**config.mk**
```make
export PLATFORM = asap7
export DESIGN_NAME = enreg_rr_arbiter
export DESIGN_NICKNAME = d
export VERILOG_FILES = /design/src/rtl/enreg_rr_arbiter.sv
export SDC_FILE = /design/constraint.sdc
export NUM_CORES = 1
export LEC_CHECK = 0
export BUFFER_PORTS_ARGS = -buffer_cell BUFx2_ASAP7_75t_R
export CAP_MARGIN = 20
export CORE_MARGIN = 1
export CORE_UTILIZATION = 46
export CORNER = TC
export CTS_CLUSTER_DIAMETER = 20
export DETAILED_ROUTE_END_ITERATION = 10
export HOLD_SLACK_MARGIN = 8.0
export PLACE_DENSITY = 0.75
export RECOVER_POWER = 50
export SLEW_MARGIN = 10
export SYNTH_ARGS = -nofsm -noshare
export SYNTH_HDL_FRONTEND = slang
export SYNTH_SLANG_ARGS = --single-unit
```
**constraint.sdc**
```tcl
# times in ps, capacitances in fF
create_clock -name clk -period 210 [get_ports clk]
set_input_delay 10.5 -clock clk [delete_from_list [all_inputs] [get_ports clk]]
set_output_delay 10.5 -clock clk [all_outputs]
set_load 10 [all_outputs]
```
**src/rtl/enreg_rr_arbiter.sv**
```systemverilog
// Round-robin arbiter sequencing N_REQ requesters onto one enabled storage register.
// Optional readback check: define ENREG_ARB_READBACK_EN to compare D_out in VERIFY.
module enreg_rr_arbiter #(
  parameter int unsigned N_REQ = 4,
  parameter int unsigned WIDTH = 1
) (
  input  logic                   clk,
  input  logic                   rst,
  input  logic [N_REQ-1:0]       req,
  input  logic [N_REQ*WIDTH-1:0] req_data,
  output logic [N_REQ-1:0]       gnt,
  output logic [N_REQ-1:0]       done,
  output logic                   err,
  output logic [WIDTH-1:0]       D_in,
  output logic                   en,
  input  logic [WIDTH-1:0]       D_out
);

  localparam int unsigned IDX_W = (N_REQ > 1) ? $clog2(N_REQ) : 1;

  typedef enum logic [1:0] {
    IDLE   = 2'd0,
    WRITE  = 2'd1,
    VERIFY = 2'd2
  } state_t;

  state_t           state, state_nxt;
  logic [IDX_W-1:0] ptr, ptr_nxt;
  logic [IDX_W-1:0] idx, idx_nxt;
  logic [IDX_W-1:0] win;
  logic             win_vld;
  logic [WIDTH-1:0] data, data_nxt;
  logic [WIDTH-1:0] d_in_nxt;
  logic [N_REQ-1:0] gnt_nxt;
  logic             en_nxt;
  logic [WIDTH-1:0] req_slice [N_REQ];

  // Per-requester view of the flat data bus
  for (genvar i = 0; i < N_REQ; i++) begin : g_slice
    assign req_slice[i] = req_data[i*WIDTH +: WIDTH];
  end

  // First asserted request scanning upward from ptr with wraparound
  always_comb begin
    logic [IDX_W-1:0] cand;
    win     = ptr;
    win_vld = 1'b0;
    cand    = '0;
    for (int unsigned k = 0; k < N_REQ; k++) begin
      cand = IDX_W'((32'(ptr) + k) % N_REQ);
      if (!win_vld && req[cand]) begin
        win     = cand;
        win_vld = 1'b1;
      end
    end
  end

  // Next-state and next registered outputs
  always_comb begin
    state_nxt = state;
    ptr_nxt   = ptr;
    idx_nxt   = idx;
    data_nxt  = data;
    d_in_nxt  = D_in;
    gnt_nxt   = '0;
    en_nxt    = 1'b0;
    case (state)
      IDLE: begin
        if (win_vld) begin
          state_nxt    = WRITE;
          idx_nxt      = win;
          data_nxt     = req_slice[win];
          d_in_nxt     = req_slice[win];
          gnt_nxt[win] = 1'b1;
          en_nxt       = 1'b1;
        end
      end
      WRITE: begin
        state_nxt = VERIFY;
      end
      VERIFY: begin
        state_nxt = IDLE;
        ptr_nxt   = (idx == IDX_W'(N_REQ - 1)) ? '0 : IDX_W'(idx + 1'b1);
      end
      default: begin
        state_nxt = IDLE;
      end
    endcase
  end

  always_ff @(posedge clk) begin
    if (rst) state <= IDLE;
    else     state <= state_nxt;
  end

  always_ff @(posedge clk) begin
    if (rst) begin
      ptr  <= '0;
      idx  <= '0;
      data <= '0;
      gnt  <= '0;
      en   <= 1'b0;
      D_in <= '0;
    end else begin
      ptr  <= ptr_nxt;
      idx  <= idx_nxt;
      data <= data_nxt;
      gnt  <= gnt_nxt;
      en   <= en_nxt;
      D_in <= d_in_nxt;
    end
  end

  // Completion pulse decoded from state so it lines up with the readback cycle
  always_comb begin
    done = '0;
    if (state == VERIFY) done[idx] = 1'b1;
  end

`ifdef ENREG_ARB_READBACK_EN
  assign err = (state == VERIFY) && (D_out != data);
`else
  logic unused_d_out;
  assign unused_d_out = ^D_out;
  assign err          = 1'b0;
`endif

endmodule

```
==> results of run 1 <==
-- kinds of logic (layout without fill, tap and decap cells) --
logic type | count (synthesis) | in the layout | share of synthesized area
compound gates | 19 | 19 | 0.232
xor+xnor | 1 | 1 | 0.0164
buf+inv | 20 | 62 | 0.102
flops | 12 | 12 | 0.359
other cells | 1 | 1 | 0.00448
simple gates | 26 | 26 | 0.287
-- power by group through the flow --
stage | Clock, mW | Sequential (mW) | Combinational (mW)
6_report | 0.0462 | 0.0802 | 0.0698
2_1_floorplan | 0 | 0.0833 | 0.0455
3_3_place_gp | 0 | 0.0839 | 0.0622
4_1_cts | 0.0464 | 0.0801 | 0.0677
3_5_place_dp | 0 | 0.0839 | 0.0626
5_1_grt | 0.0486 | 0.0805 | 0.0723
-- critical path: stages, from the launching register on --
cell and delay (ps):
DFFHQNx1 65, OR3x1 33, AO32x1 30, AO21x2 37
AND2x4 25, AO221x2 33
-- worst max path at each step --
stage / endpoint / slack (ps)
floorplan: idx[0] / -17
global placement: idx[0] / -17
detailed placement: idx[0] / -22
CTS: D_in / -17
global route: gnt[1] / -21
finish: D_in / -18
-- state kept, by name (all words and copies together), names as in the netlist --
| signal | flops |
|---|---|
| gnt | 4 |
| idx | 2 |
| ptr | 2 |
| state | 2 |
| D_in | 1 |
| en | 1 |
-- through the flow --
stage / hold WS [ps] / utilization / cell area [µm²]
floorplan: 31.4 / - / 9.78
global placement: 41.7 / 0.658 / 12.9
detailed placement: 40.7 / 0.658 / 12.9
CTS: 15.3 / 0.714 / 14.0
global route: 13.8 / 0.734 / 14.4
finish: 15.8 / 0.734 / 14.4
-- layout make-up --
type | instances | area share
multi-input cells | 46 | 0.363
inverters | 17 | 0.0538
flip-flops and latches | 12 | 0.244
well taps | 32 | 0.0649
repair buffers | 41 | 0.247
tie cells | 1 | 0.00304
clock buffers | 4 | 0.0233
-- synth_stat cells, drive strengths merged (2+ instances only) --
cell type	number
AND2	2
AO22	3
OR3	4
DFFHQN	12
NAND2	3
NOR2	7
AO221	2
BUF	3
INV	17
OA211	2
AND3	4
AO21	5
AO32	2
OA21	2
AND4	2
-- repair_timing --
item | CTS | global route
pin swaps | 10 | 5
endpoints found under the setup margin | 10 | 10
hold buffers | 3 | 0
resized for setup | 9 | 4
setup buffers | 4 | 3
hold endpoints to repair | 3 | 0
-- metal layers --
metal | wire (µm) | track usage | vias to the layer above
M5 | 9 | 0.0241 | 0
M6 | 0 | 0 | 0
M1 | - | - | 347
M3 | 97 | 0.121 | 38
M4 | 17 | 0.0314 | 14
M7 | 0 | 0 | -
M2 | 72 | 0.113 | 423
==> results.py, run 1 <==
metrics = {
    "pwr": {
        "irDropWorstVdd_uv": 4790,
        "power_mw": 0.196,
        "p_sw_mw": 0.0655,
        "leakagePower_nw": 13.6,
        "swShare": 0.334,
        "power_frac_clock": 0.236,
        "p_int_mw": 0.131,
        "seqPwrFrac": 0.409,
        "combPwrFrac": 0.356,
        "p_per_area_mw_per_mm2": 13600,
    },
    "synthesis": {
        "yosys-top-cells-area": "DFFHQNx1 (36%), INVx1 (7.6%), NOR2x1 (5.4%), AO22x1 (4.0%), AND3x1 (3.6%)",
        "yosysSeqAreaShare": 0.359,
        "synth_cells": 79,
        "synth_top_cell_by_area": "DFFHQNx1",
        "synth-seq-cells": 12,
        "synth_cell_type_count": 31,
        "ys_warn_count": 1,
        "synth_top_area_share": 0.359,
        "netlist_area_um2": 9.75,
        "syn_nets": 90,
        "async_flop_share": 0,
        "synth_ff_type": "DFFHQNx1",
        "synth.avg_cell_area_um2": 0.123,
    },
    "grt": {
        "grt-ovfl-total": 0,
        "grt_pass1_vias": 801,
        "grt_max_degree": 8,
        "grt_pass1_wl_um": 323,
        "track_usage": 0.0592,
    },
    "setup_path": {
        "end_kind": "flop",
        "cp.required_ps": 247,
        "reg2reg_to": "D_in",
        "start_kind": "flop",
        "crit_arrival_ps": 265,
        "r2r_cells": 5,
        "critical_path.max_fanout": 6,
        "critPathLaunch": "ptr[1]",
        "r2r_setup_slack_ps": -18,
        "critPathKind": "flop to flop",
        "r2r-start": "ptr[1]",
    },
    "clocking": {
        "clock_path_buffers": 2,
        "root_buffer": "BUFx2",
        "clkTransAtPathRegs_ps": 23,
        "htree_levels": 1,
        "cts_tree": "built",
        "cts_buffers": 3,
        "cts.sinks": 12,
        "clkLatencyLatePin_ps": 41,
    },
    "floorplan": {
        "die_h_um": 6.60,
        "dieArea_um2": 43.6,
        "die_w_um": 6.60,
        "placementRows": 16,
        "initial_core_util": 0.498,
        "core_area_um2": 19.6,
        "boundaryPins": 22,
    },
    "cells_and_area": {
        "final_common_cell": "BUFx2",
        "most-common-layout-cells": "BUFx2 (21), BUFx3 (19), INVx1 (15)",
        "nets": 133,
        "multi_input_area_um2": 5.22,
        "final_cells": 153,
        "n_antenna_cell": 0,
        "seqCellArea_um2": 3.51,
        "drive_above_1_share": 0.521,
        "area_delta_synth_final_pct": 47.4,
        "nFillCells": 103,
    },
    "routing": {
        "post_drt_via_cell_ratio": 5.37,
        "vias": 822,
        "drtPass1Iterations": 2,
        "ant_nets": 0,
        "post_drt_wl_per_cell_um": 1.28,
        "routed_wl_um": 196,
        "route.detailed.drc": 0,
        "drtIter0Drc": 6,
    },
    "place": {
        "place_inst": 139,
        "dpl_worst_slack_ps": -22.3,
        "port_buffers": 19,
        "hpwlAfterDp_um": 143,
        "gp_congestion": 0.483,
    },
    "min_path": {
        "min_path_cells": 3,
        "min_from": "req_data[2]",
        "min_to": "D_in",
        "worstHoldPathType": "input pin to flop",
    },
    "timing": {
        "tns_ps": -86.0,
        "skew_ps": 2.85,
        "hold_violations": 0,
        "max_freq_mhz": 4390,
        "fin_crit_sh": 1.09,
        "worst_slew_pin_slew_ps": 57.5,
        "layout_min_cycle_time_ps": 228,
        "setup_viol": 9,
        "max_slew_margin": 0.820,
        "rsz0062_at_grt": "yes",
        "setup_ws_ps": -18.0,
        "slew_violations": 0,
    },
    "flow_run": {
        "drv_cap": 0,
    },
    "run_status": {
        "outcome": "finished, violations left",
        "violations": "setup timing",
    },
}
(Power assumes the default switching activity.)
==> run 2, diff against run 1 <==
--- a/config.mk
+++ b/config.mk
@@ -13,7 +13,7 @@
 export CTS_CLUSTER_DIAMETER = 20
 export DETAILED_ROUTE_END_ITERATION = 10
 export HOLD_SLACK_MARGIN = 8.0
-export PLACE_DENSITY = 0.75
+export PLACE_DENSITY = 0.78
 export RECOVER_POWER = 50
 export SLEW_MARGIN = 10
 export SYNTH_ARGS = -nofsm -noshare
==> run 2 against run 1 <==
The flow still finishes with violations (setup timing). First-iteration DRC count grew to 4.3 times the previous value. Total power about the same. Via count down 0.49%. Critical path depth is the same. Combinational power down 1%. Critical endpoint is now gnt[1]. Register-to-register slack hardly changed.
==> results.py, run 2 (synthesis gave the netlist of run 1 again) <==
metrics = {
    "setup_path": {
        "crit_arrival_ps": 255,
        "start_kind": "flop",
        "end_kind": "flop",
        "path_buf_inv": 1,
        "cp.required_ps": 239,
        "critPathKind": "flop to flop",
        "cp_top_family": "compound AO/OA/AOI/OAI gates",
        "critical_path.slowest_cell": "DFFHQNx1",
        "critical_path.max_fanout": 5,
        "slowest_delay_ps": 64,
        "crit_chain": "INVx2 > AO32x1 > AO221x1 > OR3x2 > NOR2x1",
    },
    "routing": {
        "wl_m2_um": 72,
        "routed_wl_um": 201,
        "wl_m3_um": 97,
        "vias": 818,
        "drtIter0Drc": 26,
        "post_drt_via_cell_ratio": 5.38,
        "ant_nets": 0,
        "route.detailed.drc": 0,
        "drtPass1Iterations": 2,
        "post_drt_wl_per_cell_um": 1.32,
        "wl_m4_um": 22,
    },
    "floorplan": {
        "dieArea_um2": 43.6,
        "die_w_um": 6.60,
        "die_h_um": 6.60,
        "placementRows": 16,
        "boundaryPins": 22,
        "core_area_um2": 19.6,
        "initial_core_util": 0.498,
    },
    "grt": {
        "grt_pass1_wl_um": 347,
        "grt_max_degree": 8,
        "grt_pass1_vias": 802,
        "track_usage": 0.0632,
        "grt-ovfl-total": 0,
    },
    "pwr": {
        "irDropWorstVdd_uv": 5230,
        "combPwrFrac": 0.352,
        "power_frac_clock": 0.240,
        "power_mw": 0.196,
        "seqPwrFrac": 0.408,
        "swShare": 0.336,
        "p_sw_mw": 0.0660,
        "leakagePower_nw": 13.4,
        "p_int_mw": 0.130,
        "p_per_area_mw_per_mm2": 13800,
    },
    "place": {
        "place_inst": 140,
        "hpwlAfterDp_um": 150,
        "port_buffers": 19,
        "gp_congestion": 0.502,
    },
    "cells_and_area": {
        "largest_register_ffs": 4,
        "final_core_util": 0.728,
        "final_cells": 152,
        "nets": 132,
        "area_delta_synth_final_pct": 46.2,
        "drive_above_1_share": 0.508,
        "most-common-layout-cells": "BUFx2 (22), BUFx3 (17), INVx1 (15)",
        "nFillCells": 109,
        "regMostFlops": "gnt",
        "multi_input_area_um2": 5.22,
        "seqCellArea_um2": 3.50,
        "final_common_cell": "BUFx2",
        "n_antenna_cell": 0,
    },
    "clocking": {
        "htree_levels": 1,
        "clkLatencyLatePin_ps": 42,
        "clock_path_buffers": 2,
        "cts_tree": "built",
        "clkTransAtPathRegs_ps": 25,
        "cts_buffers": 3,
        "cts.sinks": 12,
        "root_buffer": "BUFx2",
    },
    "timing": {
        "skew_ps": 3.30,
        "rsz0062_at_grt": "yes",
        "hold_violations": 0,
        "setup_ws_ps": -16.5,
        "max_freq_mhz": 4420,
        "setup_viol": 8,
        "fin_crit_sh": 1.08,
        "hold_ws_ps": 9.76,
        "max_slew_margin": 0.815,
        "layout_min_cycle_time_ps": 226,
        "slew_violations": 0,
        "worst_slew_pin_slew_ps": 59.1,
    },
    "min_path": {
        "worstHoldPathType": "input pin to flop",
    },
    "run_status": {
        "violations": "setup timing",
        "outcome": "finished, violations left",
    },
    "flow_run": {
        "drv_cap": 0,
    },
}
run 2: worst paths after layout:
check	slack, ps	to	cells past startpoint	start
setup / recovery	-16	gnt[1]	5	ptr[1]
hold / removal	10	state[0]	3	rst
setup reg to reg	-16	gnt[1]	5	ptr[1]
hold reg to reg	76	state[1]	2	state[1]
run 2: final cells by class:
type / instances / share of cell area
Multi-Input combinational cell: 46 / 0.366
Tap cell: 32 / 0.0654
Inverter: 17 / 0.0542
Tie cell: 1 / 0.00307
Sequential cell: 12 / 0.245
Clock buffer: 4 / 0.0235
Timing Repair Buffer: 40 / 0.242
run 2: per-layer routing:
metal	GRT usage	part of all wire	vias up
M1	-	-	345
M2	0.128	0.36	420
M3	0.127	0.48	43
M4	0.0324	0.11	10
M5	0.0201	0.045	0
M6	0	0	0
M7	0	0	-
run 2: what timing repair did:
| action | CTS | global route |
|---|---|---|
| cloned | 0 | 0 |
| setup buffers | 5 | 1 |
| gates resized for setup | 12 | 0 |
| pin swaps | 10 | 6 |
| setup endpoints to repair | 10 | 10 |
| hold buffers | 2 | 0 |
| endpoints found under the hold margin | 3 | 0 |
run 2: per-stage QoR:
step | setup WS, ps | setup TNS, ps | area, µm²
4_1_cts | -14.5 | -87.2 | 14.2
3_3_place_gp | -16.5 | -71.9 | 13.0
5_1_grt | -19.1 | -119 | 14.3
2_1_floorplan | -17.4 | -65.3 | 9.78
3_5_place_dp | -20.5 | -88.3 | 13.0
6_report | -16.5 | -78.9 | 14.3
run 2: power groups by stage:
| stage | registers [mW] | clock network (mW) | logic, mW |
|---|---|---|---|
| floorplan | 0.0833 | 0 | 0.0455 |
| finish | 0.0801 | 0.0470 | 0.0690 |
| global route | 0.0805 | 0.0492 | 0.0719 |
| detailed placement | 0.0839 | 0 | 0.0633 |
| global placement | 0.0837 | 0 | 0.0628 |
| CTS | 0.0806 | 0.0468 | 0.0680 |
run 2: worst register-to-register path, stage delays in order, from the launching register on:
cell and delay (ps):
DFFHQNx1 64, INVx2 14, AO32x1 33, AO221x1 43, OR3x2 47, NOR2x1 13
==> run 3, diff against run 2 <==
--- a/config.mk
+++ b/config.mk
@@ -8,12 +8,13 @@
 export BUFFER_PORTS_ARGS = -buffer_cell BUFx2_ASAP7_75t_R
 export CAP_MARGIN = 20
 export CORE_MARGIN = 1
-export CORE_UTILIZATION = 46
+export CORE_UTILIZATION = 48
 export CORNER = TC
+export CTS_BUF_LIST = BUFx4_ASAP7_75t_R
 export CTS_CLUSTER_DIAMETER = 20
 export DETAILED_ROUTE_END_ITERATION = 10
 export HOLD_SLACK_MARGIN = 8.0
-export PLACE_DENSITY = 0.78
+export PLACE_DENSITY = 0.81
 export RECOVER_POWER = 50
 export SLEW_MARGIN = 10
 export SYNTH_ARGS = -nofsm -noshare
==> run 3 against run 2 <==
The run still ends with setup timing unresolved. Via count increased by 2.2%. Die area down 2.9%. Combinational power rose by 2%. Worst setup slack worse by 3.6 ps. Sequential share of layout area decreased by 0.073 points. Clock power hardly changed. Sequential power grew 2%. Critical endpoint is now idx[0]. Highest routed layer unchanged.
==> results.py, run 3 (synthesis gave the netlist of run 1 again) <==
metrics = {
    "run_status": {
        "outcome": "finished, violations left",
        "violations": "setup timing",
    },
    "routing": {
        "routed_wl_um": 205,
        "route.detailed.drc": 0,
        "post_drt_wl_per_cell_um": 1.37,
        "drtIter0Drc": 12,
        "ant_nets": 0,
        "post_drt_via_cell_ratio": 5.57,
        "drtPass1Iterations": 2,
        "vias": 836,
    },
    "min_path": {
        "worstHoldPathType": "input pin to flop",
    },
    "grt": {
        "grt-ovfl-total": 0,
        "track_usage": 0.0642,
        "grt_max_degree": 7,
        "grt_pass1_vias": 840,
        "grt_pass1_wl_um": 347,
    },
    "floorplan": {
        "boundaryPins": 22,
        "initial_core_util": 0.510,
        "core_area_um2": 19.1,
        "dieArea_um2": 42.3,
        "placementRows": 16,
        "die_w_um": 6.51,
        "die_h_um": 6.51,
    },
    "timing": {
        "tns_ps": -121,
        "rsz0062_at_grt": "yes",
        "layout_min_cycle_time_ps": 230,
        "fin_crit_sh": 1.10,
        "max_slew_margin": 0.821,
        "worst_slew_pin_slew_ps": 57.4,
        "setup_viol": 10,
        "max_freq_mhz": 4350,
        "hold_violations": 0,
        "slew_violations": 0,
        "skew_ps": 1.69,
        "setup_ws_ps": -20.1,
    },
    "setup_path": {
        "r2r_cells": 5,
        "crit_arrival_ps": 268,
        "reg2reg_to": "idx[0]",
        "r2r-start": "ptr[1]",
        "r2r_setup_slack_ps": -20,
        "critPathLaunch": "ptr[1]",
        "critPathKind": "flop to flop",
        "cp-endpoint": "idx[0]",
        "end_kind": "flop",
        "critical_path.max_fanout": 5,
        "cp.required_ps": 248,
        "start_kind": "flop",
    },
    "place": {
        "hpwlAfterDp_um": 154,
        "gp_congestion": 0.506,
        "port_buffers": 19,
        "place_inst": 139,
        "dpl_worst_slack_ps": -23.0,
    },
    "clocking": {
        "cts.sinks": 12,
        "root_buffer": "BUFx4",
        "cts_tree": "built",
        "htree_levels": 1,
        "clkLatencyLatePin_ps": 48,
        "clock_path_buffers": 2,
        "clkTransAtPathRegs_ps": 16,
        "cts_buffers": 3,
    },
    "cells_and_area": {
        "nets": 131,
        "largest_register_ffs": 4,
        "final_core_util": 0.751,
        "most-common-layout-cells": "BUFx2 (18), BUFx3 (15), INVx1 (14)",
        "final_cells": 150,
        "regMostFlops": "gnt",
        "drive_above_1_share": 0.525,
        "n_antenna_cell": 0,
        "final_common_cell": "BUFx2",
        "area_delta_synth_final_pct": 47.2,
    },
    "flow_run": {
        "drv_cap": 0,
    },
    "pwr": {
        "irDropWorstVdd_uv": 6580,
        "leakagePower_nw": 13.7,
        "p_per_area_mw_per_mm2": 13800,
    },
}
==> run 3: cell count changes in the layout (fill, tap and decap cells not counted), sizes merged <==
cell	before	now
BUF	44	42
==> run 3: timing repair <==
| action | CTS | global route |
|---|---|---|
| endpoints found under the setup margin | 10 | 10 |
| hold buffers | 3 | 0 |
| pin swaps | 7 | 5 |
| setup buffers | 3 | 2 |
| gates cloned | 0 | 0 |
| endpoints found under the hold margin | 4 | 0 |
| gates resized for setup | 16 | 2 |
==> run 3: stage by stage <==
step,hold WS [ps],total power [mW],instance area [µm²]
floorplan,31.4,0.129,9.78
global route,12.7,0.204,14.4
global placement,39.4,0.146,12.9
detailed placement,40.5,0.147,12.9
CTS,12.0,0.197,14.1
finish,12.1,0.199,14.4
==> run 3: worst min path at each step <==
stage	to	slack (ps)	start	cells past startpoint
after global placement	ptr[0]	39	rst	2
after CTS	D_in	12	req_data[2]	3
after global routing	D_in	13	req_data[2]	3
after floorplan	ptr[0]	31	rst	2
after detailed placement	ptr[0]	40	rst	2
final	D_in	12	req_data[2]	3
==> run 3: layout make-up <==
type                       count  area, µm²
tap                           32      0.933
inverter                      17      0.787
clock buffer                   3      0.306
multi-input combinational     46       5.28
fill                          96       4.77
tie                            1     0.0437
sequential                    12       3.51
timing repair buffer          39       3.50
==> run 3: worst max-delay path, stage by stage, from the launching register on <==
cell      delay [ps]
DFFHQNx1          65
INVx2             16
AO32x1            33
AO221x1           43
OR3x2             46
NAND2x2           16
==> run 3: metal layers <==
metal,vias up,track usage,part of all wire,routed length (µm)
M4,8,0.0390,0.098,20
M5,0,0.0133,0.034,7
M7,-,0,0,0
M1,342,-,-,-
M6,0,0,0,0
M2,440,0.116,0.35,72
M3,46,0.143,0.51,105
==> run 3: power by group <==
group / switching (mW) / internal [mW] / leakage (nW) / total, mW
Combinational: 0.0385 / 0.0318 / 10.6 / 0.0703
Clock: 0.0211 / 0.0257 / 0.358 / 0.0468
Sequential: 0.00487 / 0.0765 / 2.74 / 0.0814
